$ cat src/rtl/alu_request_scheduler.sv
// Round-robin front end that shares one registered 16-bit ALU among NUM_REQ requesters,
// sequencing a single operation at a time and buffering the response behind valid/ready.
module alu_request_scheduler #(
  parameter int NUM_REQ = 4,
  parameter int ID_W    = 2,
  parameter int ALU_LAT = 1
) (
  input  logic                    clk,
  input  logic                    rst_n,
  input  logic [NUM_REQ-1:0]      req_valid,
  output logic [NUM_REQ-1:0]      req_ready,
  input  logic [3*NUM_REQ-1:0]    req_opcode,
  input  logic [16*NUM_REQ-1:0]   req_a,
  input  logic [16*NUM_REQ-1:0]   req_b,
  output logic [2:0]              alu_opcode,
  output logic [15:0]             alu_a,
  output logic [15:0]             alu_b,
  input  logic [15:0]             alu_result,
  input  logic                    alu_overflow,
  output logic                    resp_valid,
  input  logic                    resp_ready,
  output logic [ID_W-1:0]         resp_id,
  output logic [15:0]             resp_result,
  output logic                    resp_overflow,
  output logic                    resp_illegal,
  output logic                    busy,
  output logic [15:0]             op_count
);

  // Handshakes: a transfer happens on a rising clk edge where valid and ready are both high;
  // the valid side holds its payload stable until then and may withdraw valid freely.

  localparam int CNT_W = (ALU_LAT > 1) ? $clog2(ALU_LAT) : 1;

  typedef enum logic [1:0] {IDLE, EXEC, CAPT, RESP} state_t;

  state_t            state, state_n;
  logic [ID_W-1:0]   last, grant, hi_g, lo_g, cur_id;
  logic              hi_f, lo_f, any_req, exec_done;
  logic [2:0]        cur_op, sel_op;
  logic [15:0]       sel_a, sel_b;
  logic [CNT_W-1:0]  cnt;

  // Lowest valid index above last wins; otherwise wrap to the lowest valid index.
  always_comb begin
    hi_g = '0;
    lo_g = '0;
    hi_f = 1'b0;
    lo_f = 1'b0;
    for (int i = NUM_REQ - 1; i >= 0; i--) begin
      if (req_valid[i]) begin
        lo_g = ID_W'(i);
        lo_f = 1'b1;
        if (ID_W'(i) > last) begin
          hi_g = ID_W'(i);
          hi_f = 1'b1;
        end
      end
    end
    grant   = hi_f ? hi_g : lo_g;
    any_req = lo_f;
  end

  always_comb begin
    sel_op = '0;
    sel_a  = '0;
    sel_b  = '0;
    for (int i = 0; i < NUM_REQ; i++) begin
      if (grant == ID_W'(i)) begin
        sel_op = req_opcode[3*i +: 3];
        sel_a  = req_a[16*i +: 16];
        sel_b  = req_b[16*i +: 16];
      end
    end
  end

  always_comb begin
    req_ready = '0;
    for (int i = 0; i < NUM_REQ; i++) begin
      req_ready[i] = rst_n && (state == IDLE) && any_req && (grant == ID_W'(i));
    end
  end

  assign exec_done = (cnt == CNT_W'(ALU_LAT - 1));
  assign busy      = (state != IDLE);

  always_ff @(posedge clk or negedge rst_n) begin
    if (!rst_n) state <= IDLE;
    else        state <= state_n;
  end

  always_comb begin
    state_n = state;
    case (state)
      IDLE:    if (any_req) state_n = EXEC;
      EXEC:    if (exec_done) state_n = CAPT;
      CAPT:    state_n = RESP;
      RESP:    if (resp_ready) state_n = IDLE;
      default: state_n = IDLE;
    endcase
  end

  always_ff @(posedge clk or negedge rst_n) begin
    if (!rst_n) begin
      alu_opcode    <= '0;
      alu_a         <= '0;
      alu_b         <= '0;
      resp_valid    <= 1'b0;
      resp_id       <= '0;
      resp_result   <= '0;
      resp_overflow <= 1'b0;
      resp_illegal  <= 1'b0;
      op_count      <= '0;
      last          <= ID_W'(NUM_REQ - 1);
      cur_id        <= '0;
      cur_op        <= '0;
      cnt           <= '0;
    end else begin
      case (state)
        IDLE: begin
          if (any_req) begin
            alu_opcode <= sel_op;
            alu_a      <= sel_a;
            alu_b      <= sel_b;
            cur_id     <= grant;
            cur_op     <= sel_op;
            last       <= grant;
            cnt        <= '0;
          end
        end
        EXEC: cnt <= cnt + 1'b1;
        CAPT: begin
          // Overflow only means something for ADD/SUB; other opcodes mask it.
          resp_valid    <= 1'b1;
          resp_id       <= cur_id;
          resp_result   <= alu_result;
          resp_overflow <= alu_overflow & (cur_op[2:1] == 2'b00);
          resp_illegal  <= cur_op[2] & cur_op[1];
        end
        RESP: begin
          if (resp_ready) begin
            resp_valid <= 1'b0;
            op_count   <= op_count + 16'd1;
          end
        end
        default: ;
      endcase
    end
  end

endmodule

$ cat config.mk
export PLATFORM = asap7
export DESIGN_NAME = alu_request_scheduler
export DESIGN_NICKNAME = d
export VERILOG_FILES = /design/src/rtl/alu_request_scheduler.sv
export SDC_FILE = /design/constraint.sdc
export NUM_CORES = 1
export LEC_CHECK = 0
export BUFFER_PORTS_ARGS = -buffer_cell BUFx2_ASAP7_75t_R
export CAP_MARGIN = 20
export CELL_PAD_IN_SITES_DETAIL_PLACEMENT = 1
export CELL_PAD_IN_SITES_GLOBAL_PLACEMENT = 2
export CORE_MARGIN = 1
export CORE_UTILIZATION = 32
export CORNER = WC
export DETAILED_ROUTE_END_ITERATION = 7
export PLACE_DENSITY_LB_ADDON = 0.1
export SLEW_MARGIN = 20
export SYNTH_ARGS = -nofsm -noshare
export SYNTH_HDL_FRONTEND = slang
export SYNTH_SLANG_ARGS = --single-unit
$ cat constraint.sdc
# times in ps, capacitances in fF
create_clock -name clk -period 1125 [get_ports clk]
set_clock_uncertainty 15 [all_clocks]
set_input_delay 56.25 -clock clk [delete_from_list [all_inputs] [get_ports clk]]
set_output_delay 56.25 -clock clk [all_outputs]
set_load 5 [all_outputs]
-- After elaboration in Yosys (flattened, before gate mapping)
Cells that the tools add are included.
- muxes and demuxes: 41
- reduce and logical (&&, ||, !) cells: 17
- magnitude comparators: 3
- divide/modulo/power cells: 0
- shift operators: 0
- multiply operators: 0
- equality and inequality tests: 9
- bitwise logic cells: 2
- $add $sub $neg: 2
- operators by type and width (operator ; number):
    2-to-1 mux 16 bit ; 8
    2-to-1 mux 2 bit ; 14
    adder 16 x 1 -> 16 bit (second input constant) ; 1
    2-to-1 mux 1 bit ; 12
    2-to-1 mux 3 bit ; 4
    == test 2 bit (second input constant) ; 4
    case mux 2 bit (4 select lines) ; 1
    AND reduction 2 bit ; 4
    logical AND 1 bit ; 6
    zero test 2 bit ; 3
    inequality test 2 bit (second input constant) ; 3
    nonzero test 2 bit ; 3
    == test 2 x 1 -> 1 bit (second input constant) ; 2
    > comparator 2 bit (first input constant) ; 2
    case mux 1 bit (2 select lines) ; 2
    AND reduction 3 bit ; 1
    bitwise AND 1 bit ; 2
    > comparator 1 x 2 -> 1 bit (first input constant) ; 1
    adder 1 bit (second input constant) ; 1
- memory bits (writable): 0
- memory bits (read-only): 0
- bits of input ports: 164
- logic and storage cells: 87
- output and inout port bits: 77
- register bits after elaboration: 79
- memories: 0
- bits in latches: 0

-- Depth between registers and ports, before layout
Gate-level depths: netlist of run 1.
- depth in word-level cells: 13
- depth in mapped cells: 8
- mapped depth without buffers: 5

-- Least setup slack after synthesis of run 1
No wires, ideal clock.
- path kind: register to register
- from: register state[1]
- to: register op_count[15]
- data required time: 1070.2 ps
- data arrival time: 453.1 ps
- cell stages (with the launch flop): 6
- path slack: 617.1 ps
- path through: DFFASRHQNx1 > OR4x1 > OR5x2 > OR5x1 > OR4x1 > XNOR2x1
- longest elaborated chain between the ends: 2
- ends and longest elaborated chain (item ; RTL line ; source):
    start, declared ; 37 ; state_t state, state_n;
    start signal, assigned ; 89 ; else state <= state_n;
    == test 2 bit ; 119 ; case (state)
    AND reduction 2 bit (no line) ; n/a ;
    end signal, assigned ; 143 ; op_count <= op_count + 16'd1;
    end, declared ; 27 ; output logic [15:0] op_count
No other way between the ends.
A chain may end at the register's enable or synchronous reset.

-- Worst setup path in the final report of run 1
- from: register last[1]
- to: output port req_ready[2]
- longest elaborated chain between the ends: 10
- elaborated cells between the ends (all ways): 18
- those cells by class: order compare: 3; eq/ne: 1; mux: 13; reduce/logical: 1
- ends and longest elaborated chain (item ; RTL line ; source):
    start, declared ; 38 ; logic [ID_W-1:0] last, grant, hi_g, lo_g, cur_id;
    start signal, assigned ; 114 ; last <= ID_W'(NUM_REQ - 1);
    start signal, assigned ; 127 ; last <= grant;
    > comparator 2 bit ; 54 ; if (ID_W'(i) > last) begin
    2-to-1 mux 2 bit or 2-to-1 mux 1 bit (tied branches) ; 54 ;
    2-to-1 mux 2 bit or 2-to-1 mux 1 bit (tied branches) ; 51 ; if (req_valid[i]) begin
    2-to-1 mux 2 bit or 2-to-1 mux 1 bit (tied branches) ; 54 ;
    2-to-1 mux 2 bit or 2-to-1 mux 1 bit (tied branches) ; 51 ;
    2-to-1 mux 2 bit or 2-to-1 mux 1 bit (tied branches) ; 54 ;
    2-to-1 mux 2 bit or 2-to-1 mux 1 bit (tied branches) ; 51 ;
    2-to-1 mux 2 bit * ; 60 ; grant = hi_f ? hi_g : lo_g;
    == test 2 bit * ; 80 ; req_ready[i] = rst_n && (state == IDLE) && any_req && (grant == ID_W'(i));
    logical AND 1 bit * ; 80 ;
    end, declared ; 11 ; output logic [NUM_REQ-1:0] req_ready,
Every way passes the cells marked *; elsewhere a longest branch is shown, timed or not.

==> results of run 1 <==
-- Yosys cell counts, types with 2 or more instances --
master	number	share of area, %
AO221x1	35	8.0
AND3x1	22	3.0
OA22x2	35	8.0
OR5x1	3	0.55
BUFx2	35	4.0
OR2x2	5	0.69
NAND2x1	9	1.2
DFFASRHQNx1	79	47
OA211x2	2	0.37
OAI21x1	12	2.2
AND2x2	9	1.2
AO21x1	28	3.9
OR3x1	8	1.1
AND4x1	2	0.32
OR4x1	4	0.64
OA21x2	9	1.4
INVx1	81	5.6
AO32x1	37	6.8
XNOR2x2	9	2.3
-- sequential cells by signal, summed over array words and instances, names as in the netlist --
register and flops:
alu_a 16, alu_b 16, op_count 16, resp_result 16, cur_op 3, cur_id 2
last 2, resp_id 2, state 2, cnt 1, resp_illegal 1, resp_overflow 1
resp_valid 1
-- repair_timing --
item / in CTS / in global routing
setup buffers: 0 / 0
hold buffers: 25 / 18
endpoints found under the hold margin: 38 / 18
-- worst register-to-register path, stage by stage (launching register included) --
cell and delay, ps:
DFFASRHQNx1 139, INVx1 73, AO21x1 51, AOI221x1 83
BUFx2 108, AO221x1 71, OA22x2 34
-- final timing paths --
check,startpoint,end,slack (ps),depth (start not counted)
min reg2reg,cur_id[1],cur_id[1],74,1
min in group clk,req_a[50],alu_a[2],6,3
max,last[1],req_ready[2],408,6
min,rst_n,alu_b[3],6,3
max reg2reg,last[1],alu_b[12],524,6
max in group asynchronous,rst_n,last[0],930,3
-- layout make-up --
class                   instances  area [sq um]
clock buffers                  10          1.09
repair buffers                295          21.8
clock inverters                 6         0.846
flip-flops and latches         79          29.9
well taps                     102          2.97
multi-input cells             234          27.4
fillers                      1382           102
inverters                      81          3.54
tie cells                      79          3.46
-- power by group through the flow --
| stage | Clock [mW] | Combinational [mW] | Sequential (mW) |
|---|---|---|---|
| after floorplan | 0 | 0.177 | 0.125 |
| after global placement | 0 | 0.226 | 0.128 |
| after detailed placement | 0 | 0.227 | 0.129 |
| after CTS | 0.0438 | 0.229 | 0.127 |
| after global routing | 0.0458 | 0.240 | 0.129 |
| final | 0.0424 | 0.229 | 0.127 |
-- routing by layer --
layer / vias up / global-route usage (%)
M1: 2192 / -
M2: 3223 / 21.7
M3: 470 / 16.1
M4: 124 / 3.07
M5: 0 / 4.44
M6: 0 / 0
M7: - / 0
-- logic make-up after synthesis --
group	synth area share [%]
xor gates and xnor gates	2.55
other	0.0690
buffers and inverters	9.61
DFF	47.2
AOI/OAI and AO/OA	31.3
and+or+nand+nor	9.22
-- metrics by stage --
stage               power, mW  setup slack [ps]
finish                  0.398               408
global route            0.415               371
global placement        0.354               522
detailed placement      0.356               511
floorplan               0.302               617
CTS                     0.400               401
==> results.txt, run 1 <==
run status = complete, no violations
warnings from Yosys = 1
Req. time, crit path = 1054 ps
Cell variety after synth = 25
max incr delay on CP = 139 ps
startpoint types = flip-flop
commonest non-fill, non-tap cell in the layout = BUFx2
Final Hold Vio Count = 0
total CTS buffers = 9
Residual DRC = 0
Net Sw Frac = 43.7%
Post-synth top flop = DFFASRHQNx1
worst slew pin tran = 230 ps
IO Count = 241
die footprint = 259 sq um
commonest cells after routing, fill and taps aside = 290 x BUFx2, 81 x INVx1, 79 x DFFASRHQNx1, 79 x TIEHIx1, 37 x AO32x1
M3 WL = 845 um
Internal = 0.223 mW
cell area after synthesis = 63.4 sq um
post-route cell area = 91.1 sq um
GRT overflow = 0
#FFs+latches synth = 79
Hold Crit Class = input port to async pin
peak supply drop = 0.993 mV
M4 Wirelength = 223 um
Via density = 6.78
Synth Instances = 430
Layout area overhead = 43.6%
CTS tree = built
Comb pwr share = 57.6%
root buf cell = BUFx4
final HPWL from detailed placement = 1490 um
power per cell area = 4370 nW/um^2
first-pass GRT wire length = 3020 um
TritonRoute pass-1 iters = 4
final setup TNS = 0 ps
max layer used = M5
CP max FO = 25
Min Hold Slack = 5.96 ps
ys async rst share = 100%
Slew Viols, Final = 0
Mean Syn Cell Area = 0.147 sq um
Worst Path Buf+Inv = 3
CP max stage cell = DFFASRHQNx1
DRT iter0 DRCs = 209
Leakage Power = 816 nW
latest clock arrival within the worst-skew pair = 95 ps
ANT cells = 0
worst-path cell chain = INVx1 -> AO21x1 -> AOI221x1 -> BUFx2 -> AND3x1 -> BUFx2
fin crit period = 717 ps
fraction of layout instances using a drive strength above 1 = 49.0%
Die Wd = 16.1 um
row cnt = 51
largest net degree at the start of global routing = 44
starting density of the core = 32.8%
Clock Power Share = 10.6%
fin util = 47.1%
CTS-repair resized insts = 0
Period Utilization, post-route = 63.7%
vias in the first global route = 5612
post-synthesis sequential area ratio = 47.2%
Max Clock Freq = 1390 MHz
Core Area = 193 sq um
Clock Sinks = 79
final setup vio count = 0
Die Y = 16.1 um
WL final = 2000 um
placed cell count = 823
Worst slew margin = 28.0%
CP Capture Type = primary output
Worst-path clk slew = 42 ps
gpl congestion = 0.562
wl on M2 = 791 um
Non-Filler Instances = 886
# H-tree levels = 3
Net Sw Power = 0.174 mW
critical path type = flip-flop to primary output
Worst EP arrival = 646 ps
CP most frequent cell = BUFx2
gr usage total = 9.15%
Bufs on Longest Clock Path = 2
routed len/inst = 2.26 um
RSZ-0062 raised after global routing = false
nets = 943
Area after DPL = 85.4 sq um
quantity of I/O buffers inserted on ports = 240
Max Cap Violations = 0
antenna-violating nets left = 0
CP top delay family = buffers and inverters
Seq pwr share = 31.8%
total number of vias = 6009
(Power assumes the default switching activity.)
==> run 2: changes to the inputs <==
Settings changed: CORE_UTILIZATION 32 to 29.
Clock period 1125 ps to 670 ps, I/O delays scaled along.
==> run 2 against run 1 <==
Clock-buffer cell count shrank 1. Power up 80%. Utilization shrank 1.5 points. Via count grew 6.6%. Sequential power rose by 68%. Worst setup slack worse by 370 ps. Flip-flop and latch count unchanged. Critical path type unchanged. Critical endpoint is now req_ready[3]. Largest cell class unchanged. Largest power group unchanged.
==> results.txt, run 2 (synthesis results as in run 1) <==
worst-path cell chain = INVx1 -> OAI21x1 -> AO32x1 -> BUFx2 -> AND3x1 -> BUFx2
CP most frequent cell = BUFx2
worst reg2reg startpoint = last[1]
first-pass GRT wire length = 3350 um (+11%)
Core Area = 215 sq um (+11%)
Worst slew margin = 28.6% (+0.63 points)
gr usage total = 9.32% (+0.17 points)
Max Cap Violations = 0 (unchanged)
power per cell area = 7330 nW/um^2 (+68%)
CP max stage cell = DFFASRHQNx1
Period Utilization, post-route = 94.3%
nets = 1042 (+10%)
Max Clock Freq = 1580 MHz
DRT iter0 DRCs = 144 (-31%)
Die Wd = 16.8 um (+4.4%)
startpoint types = flip-flop
Via density = 6.47 (-4.6%)
pre-CTS setup slack = 121 ps (-390 ps)
total CTS buffers = 9 (unchanged)
hold_sp = resp_ready
Worst-path clk slew = 40 ps (-2 ps)
fin crit period = 632 ps
commonest cells after routing, fill and taps aside = 392 x BUFx2, 81 x INVx1, 79 x DFFASRHQNx1, 79 x TIEHIx1, 37 x AO32x1
Bufs on Longest Clock Path = 2 (unchanged)
CP max FO = 36 (+44%)
final HPWL from detailed placement = 1540 um (+3.5%)
routed len/inst = 2.21 um (-2.0%)
peak supply drop = 1.51 mV (+52%)
run status = complete, no violations
Residual DRC = 0 (unchanged)
IO Count = 241 (unchanged)
quantity of I/O buffers inserted on ports = 240 (unchanged)
row cnt = 54 (+5.9%)
fraction of layout instances using a drive strength above 1 = 54.6% (+5.7 points)
commonest non-fill, non-tap cell in the layout = BUFx2
hold depth = 5
total number of vias = 6404 (+6.6%)
RSZ-0062 raised after global routing = false
latest clock arrival within the worst-skew pair = 95 ps (about the same)
GRT overflow = 0 (unchanged)
worst hold endpoint = resp_valid
Leakage Power = 914 nW (+12%)
Clock Sinks = 79 (unchanged)
worst slew pin tran = 228 ps (-2.01 ps)
placed cell count = 831 (+0.97%)
Layout area overhead = 54.4%
R2R Setup Slk = 70 ps (-453 ps)
ANT cells = 0 (unchanged)
# H-tree levels = 3 (unchanged)
postcts setup bufs = 0 (unchanged)
Die Y = 16.8 um (+4.4%)
starting density of the core = 29.5% (-3.3 points)
vias in the first global route = 6601 (+18%)
WL final = 2190 um (+9.6%)
gpl congestion = 0.554 (-1.3%)
final setup vio count = 0 (unchanged)
largest net degree at the start of global routing = 39 (-11%)
final setup TNS = 0 ps (unchanged)
critical path type = flip-flop to primary output
Worst setup startpoint = last[1]
TritonRoute pass-1 iters = 4 (unchanged)
CP top delay family = buffers and inverters
Worst Path Buf+Inv = 3 (unchanged)
antenna-violating nets left = 0 (unchanged)
max incr delay on CP = 139 ps (about the same)
CP Capture Type = primary output
Hold Crit Class = input port to flip-flop
Worst EP arrival = 583 ps (-62 ps)
Non-Filler Instances = 990 (+12%)
Final Hold Vio Count = 0 (unchanged)
root buf cell = BUFx4
die footprint = 282 sq um (+9.0%)
reg2reg end = alu_a[5]
CTS tree = built
Slew Viols, Final = 0 (unchanged)
r2r worst-path depth = 8 (+2)
final worst slack = 38.2 ps (-370 ps)
Req. time, crit path = 622 ps (-432 ps)
## run 2: cell count changes in the layout (fill, tap and decap cells not counted), sizes merged
cell	change
BUF	+98
## run 2: layout make-up
class,count,area [sq um]
Inverter,81,3.54
Fill cell,1534,117
Multi-Input combinational cell,234,27.4
Clock inverter,6,0.758
Tap cell,108,3.15
Sequential cell,79,29.9
Clock buffer,9,0.919
Timing Repair Buffer,394,28.8
Tie cell,79,3.46
## run 2: worst max path at each step
stage,depth (start not counted),to,slack (ps)
2_1_floorplan,5,op_count[15],162
3_3_place_gp,6,alu_a[14],129
3_5_place_dp,6,alu_a[3],121
4_1_cts,6,req_ready[2],24
5_1_grt,6,req_ready[3],12
6_report,6,req_ready[3],38
## run 2: per-layer routing
| metal | vias to the layer above | share of wire, % | track usage, % | routed length (um) |
|---|---|---|---|---|
| M1 | 2389 | - | - | - |
| M2 | 3437 | 35 | 19.0 | 773 |
| M3 | 435 | 48 | 19.1 | 1050 |
| M4 | 143 | 11 | 3.91 | 235 |
| M5 | 0 | 5.9 | 3.54 | 130 |
| M6 | 0 | 0 | 0 | 0 |
| M7 | - | 0 | 0 | 0 |
## run 2: worst reg2reg max path: stages, from the launching register on
cell         delay [ps]
DFFASRHQNx1         139
INVx1                73
OA21x2               47
OAI21x1              73
BUFx2                90
AO32x1               48
BUFx2                29
OA22x2               31
BUFx2                27
## run 2: through the flow
stage	total power, mW	hold WS [ps]	instance area [sq um]	util (%)
CTS	0.721	1.68	97.9	45.5
global route	0.747	2.42	97.9	45.6
global placement	0.598	50.9	85.7	39.9
finish	0.717	5.95	97.9	45.6
detailed placement	0.602	50.7	85.7	39.9
floorplan	0.506	-24.3	66.8	-
## run 2: power by group
group          switching (mW)  internal [mW]
clock network          0.0415         0.0230
logic                   0.237          0.202
registers              0.0270          0.186
total                   0.306          0.411
## run 2: repair_timing
| action | CTS | global route |
|---|---|---|
| hold buffers | 144 | 0 |
| hold endpoints to repair | 83 | 0 |
| setup endpoints to repair | 0 | 1 |
| resized for setup | 0 | 1 |
==> run 3: changes to the inputs <==
Settings changed: ABC_AREA from default to 1, CORE_UTILIZATION 29 to 32.
==> run 3 against run 2 <==
Power grew 15%. Flip-flop and latch count is the same. Cell area grew 27%. Worst setup slack lost 5.1 ps. Critical path type unchanged. Hold slack lost 0.72 ps. Die area grew 22%. Sequential power shrank 2%. Non-clock buffer count grew 55.
==> results.txt, run 3 <==
Core Area = 267 sq um (+24%)
final setup vio count = 0 (unchanged)
final setup TNS = 0 ps (unchanged)
Synth area leaders = DFFASRHQNx1 34%, AOI21x1 11%, NOR2x1 10%, INVx1 7.8%, AND3x4 7.0%
TritonRoute pass-1 iters = 4 (unchanged)
Die Wd = 18.5 um (+10%)
cell area after synthesis = 87.3 sq um (+38%)
power per cell area = 6640 nW/um^2 (-9.3%)
quantity of I/O buffers inserted on ports = 240 (unchanged)
Mean Syn Cell Area = 0.133 sq um (-10%)
cell taking the most area after synthesis = DFFASRHQNx1
Die Y = 18.5 um (+10%)
commonest cells after routing, fill and taps aside = 441 x BUFx2, 155 x INVx1, 101 x NOR2x1
vias in the first global route = 7836 (+19%)
Bufs on Longest Clock Path = 2 (unchanged)
CP max stage cell = DFFASRHQNx1
#FFs+latches synth = 79 (unchanged)
Worst-path clk slew = 39 ps (about the same)
Pwr Total = 0.824 mW (+15%)
max incr delay on CP = 104 ps (-35 ps)
antenna-violating nets left = 0 (unchanged)
peak supply drop = 2.89 mV (+92%)
CTS tree = built
Clock Sinks = 79 (unchanged)
DRT iter0 DRCs = 71 (-51%)
Worst EP arrival = 588 ps (+5 ps)
post-route cell area = 124 sq um (+27%)
Via density = 5.72 (-12%)
commonest non-fill, non-tap cell in the layout = BUFx2
latest clock arrival within the worst-skew pair = 95 ps (about the same)
fin util = 46.4% (+0.90 points)
Synth Instances = 658 (+53%)
Period Utilization, post-route = 95.1% (+0.76 points)
row cnt = 60 (+11%)
M3 WL = 1160 um (+10%)
Req. time, crit path = 622 ps (about the same)
critical path type = flip-flop to primary output
Residual DRC = 0 (unchanged)
commonest cells in the netlist = 155 x INVx1, 101 x NOR2x1, 79 x AOI21x1, 79 x DFFASRHQNx1, 39 x OAI21x1
die footprint = 343 sq um (+22%)
most frequent cell after synthesis = INVx1
nets = 1323 (+27%)
worst slew pin tran = 237 ps (+8.16 ps)
ys async rst share = 100% (unchanged)
fin crit period = 637 ps (+5.06 ps)
Max Cap Violations = 0 (unchanged)
wl on M2 = 854 um (+10%)
ANT cells = 0 (unchanged)
Slew Viols, Final = 0 (unchanged)
postcts setup bufs = 0 (unchanged)
gr usage total = 8.57% (-0.75 points)
CP max FO = 56 (+56%)
# H-tree levels = 3 (unchanged)
Cell variety after synth = 34 (+36%)
routed len/inst = 1.85 um (-16%)
WL final = 2380 um (+8.5%)
Worst slew margin = 26.1% (-2.5 points)
GRT overflow = 0 (unchanged)
starting density of the core = 32.7% (+3.2 points)
largest net degree at the start of global routing = 58 (+49%)
fraction of layout instances using a drive strength above 1 = 45.6% (-9.0 points)
run status = complete, no violations
worst-path cell chain = INVx1 -> AO21x2 -> AOI21x1 -> BUFx6f -> NOR2x2 -> AND3x2 -> BUFx2
CP Capture Type = primary output
IO Count = 241 (unchanged)
Final Hold Vio Count = 0 (unchanged)
Layout area overhead = 42.0%
final HPWL from detailed placement = 1750 um (+13%)
Leakage Power = 1260 nW (+38%)
root buf cell = BUFx4
post-synthesis sequential area ratio = 34.3% (-13 points)
RSZ-0062 raised after global routing = false
M4 Wirelength = 201 um (-14%)
startpoint types = flip-flop
gpl congestion = 0.533 (-3.9%)
Max Clock Freq = 1570 MHz (-0.79%)
total number of vias = 7340 (+15%)
total CTS buffers = 9 (unchanged)
Hold Crit Class = input port to flip-flop
post-synth top area share = 34.3% (-13 points)
Area after DPL = 108 sq um (+26%)
first-pass GRT wire length = 3790 um (+13%)
Post-synth top flop = DFFASRHQNx1
warnings from Yosys = 1 (unchanged)
## run 3: cell count changes after synthesis, moves of 30 or more
cell / before / now
AND3x4: 0 / 30
AO221x1: 35 / 0
AO32x1: 37 / 0
AOI21x1: 0 / 79
INVx1: 81 / 155
NOR2x1: 0 / 101
NOR3x1: 0 / 37
OA22x2: 35 / 0
## run 3: layout make-up
type	count	area [sq um]
Inverter	160	7.09
Multi-Input combinational cell	381	45.1
Clock inverter	5	0.408
Clock buffer	11	1.06
Tap cell	120	3.50
Fill cell	1969	143
Sequential cell	79	29.9
Tie cell	79	3.46
Timing Repair Buffer	449	33.4
## run 3: path summary, 6_finish.rpt
check	start	to	depth (start not counted)	slack [ps]
min	alu_result[10]	resp_result[10]	4	5
max in group asynchronous	rst_n	alu_a[2]	7	483
max	last[1]	req_ready[1]	7	33
min reg2reg	op_count[2]	op_count[2]	1	82
min in group asynchronous	rst_n	last[1]	5	26
max reg2reg	last[1]	alu_b[15]	11	102
## run 3: per-layer routing
metal | up-vias | track usage, % | part of all wire, %
M1 | 2949 | - | -
M2 | 3891 | 17.3 | 36
M3 | 353 | 17.8 | 49
M4 | 147 | 3.17 | 8.5
M5 | 0 | 3.64 | 6.9
M6 | 0 | 0 | 0
M7 | - | 0 | 0
## run 3: logic make-up (layout without fill, tap and decap cells)
kind of cell           after synthesis  count (layout)  synth area share, %
AND/OR/NAND/NOR                    223             223                 31.0
buffers and inverters              197             625                 14.0
AO/OA/AOI/OAI                      148             148                 18.8
flip-flops                          79              79                 34.3
XOR/XNOR                            10              10                 1.84
other                                1              79               0.0501
## run 3: worst max-delay path: cells and delay by family (launching register included)
kind,cells,cell delay (ps)
buf+inv,3,171
simple gates,2,100
flops,1,104
compound gates,2,98
## run 3: power by group
part / internal [mW] / switching, mW
Sequential: 0.181 / 0.0263
Combinational: 0.224 / 0.326
Clock: 0.0240 / 0.0401
## run 3: metrics by stage
stage,cells,hold WS [ps],worst slack (ps)
after CTS,1280,0.0742,9.38
after detailed placement,1069,55.9,121
after global placement,1069,55.4,130
after floorplan,736,-24.3,232
final,1284,5.23,33.1
after global routing,1284,0.780,2.53
## run 3: repair_timing
action                                 in CTS  in global routing
hold buffers                              195                  2
setup endpoints to repair                   0                  2
endpoints found under the hold margin      90                  2
gates resized for setup                     0                  1
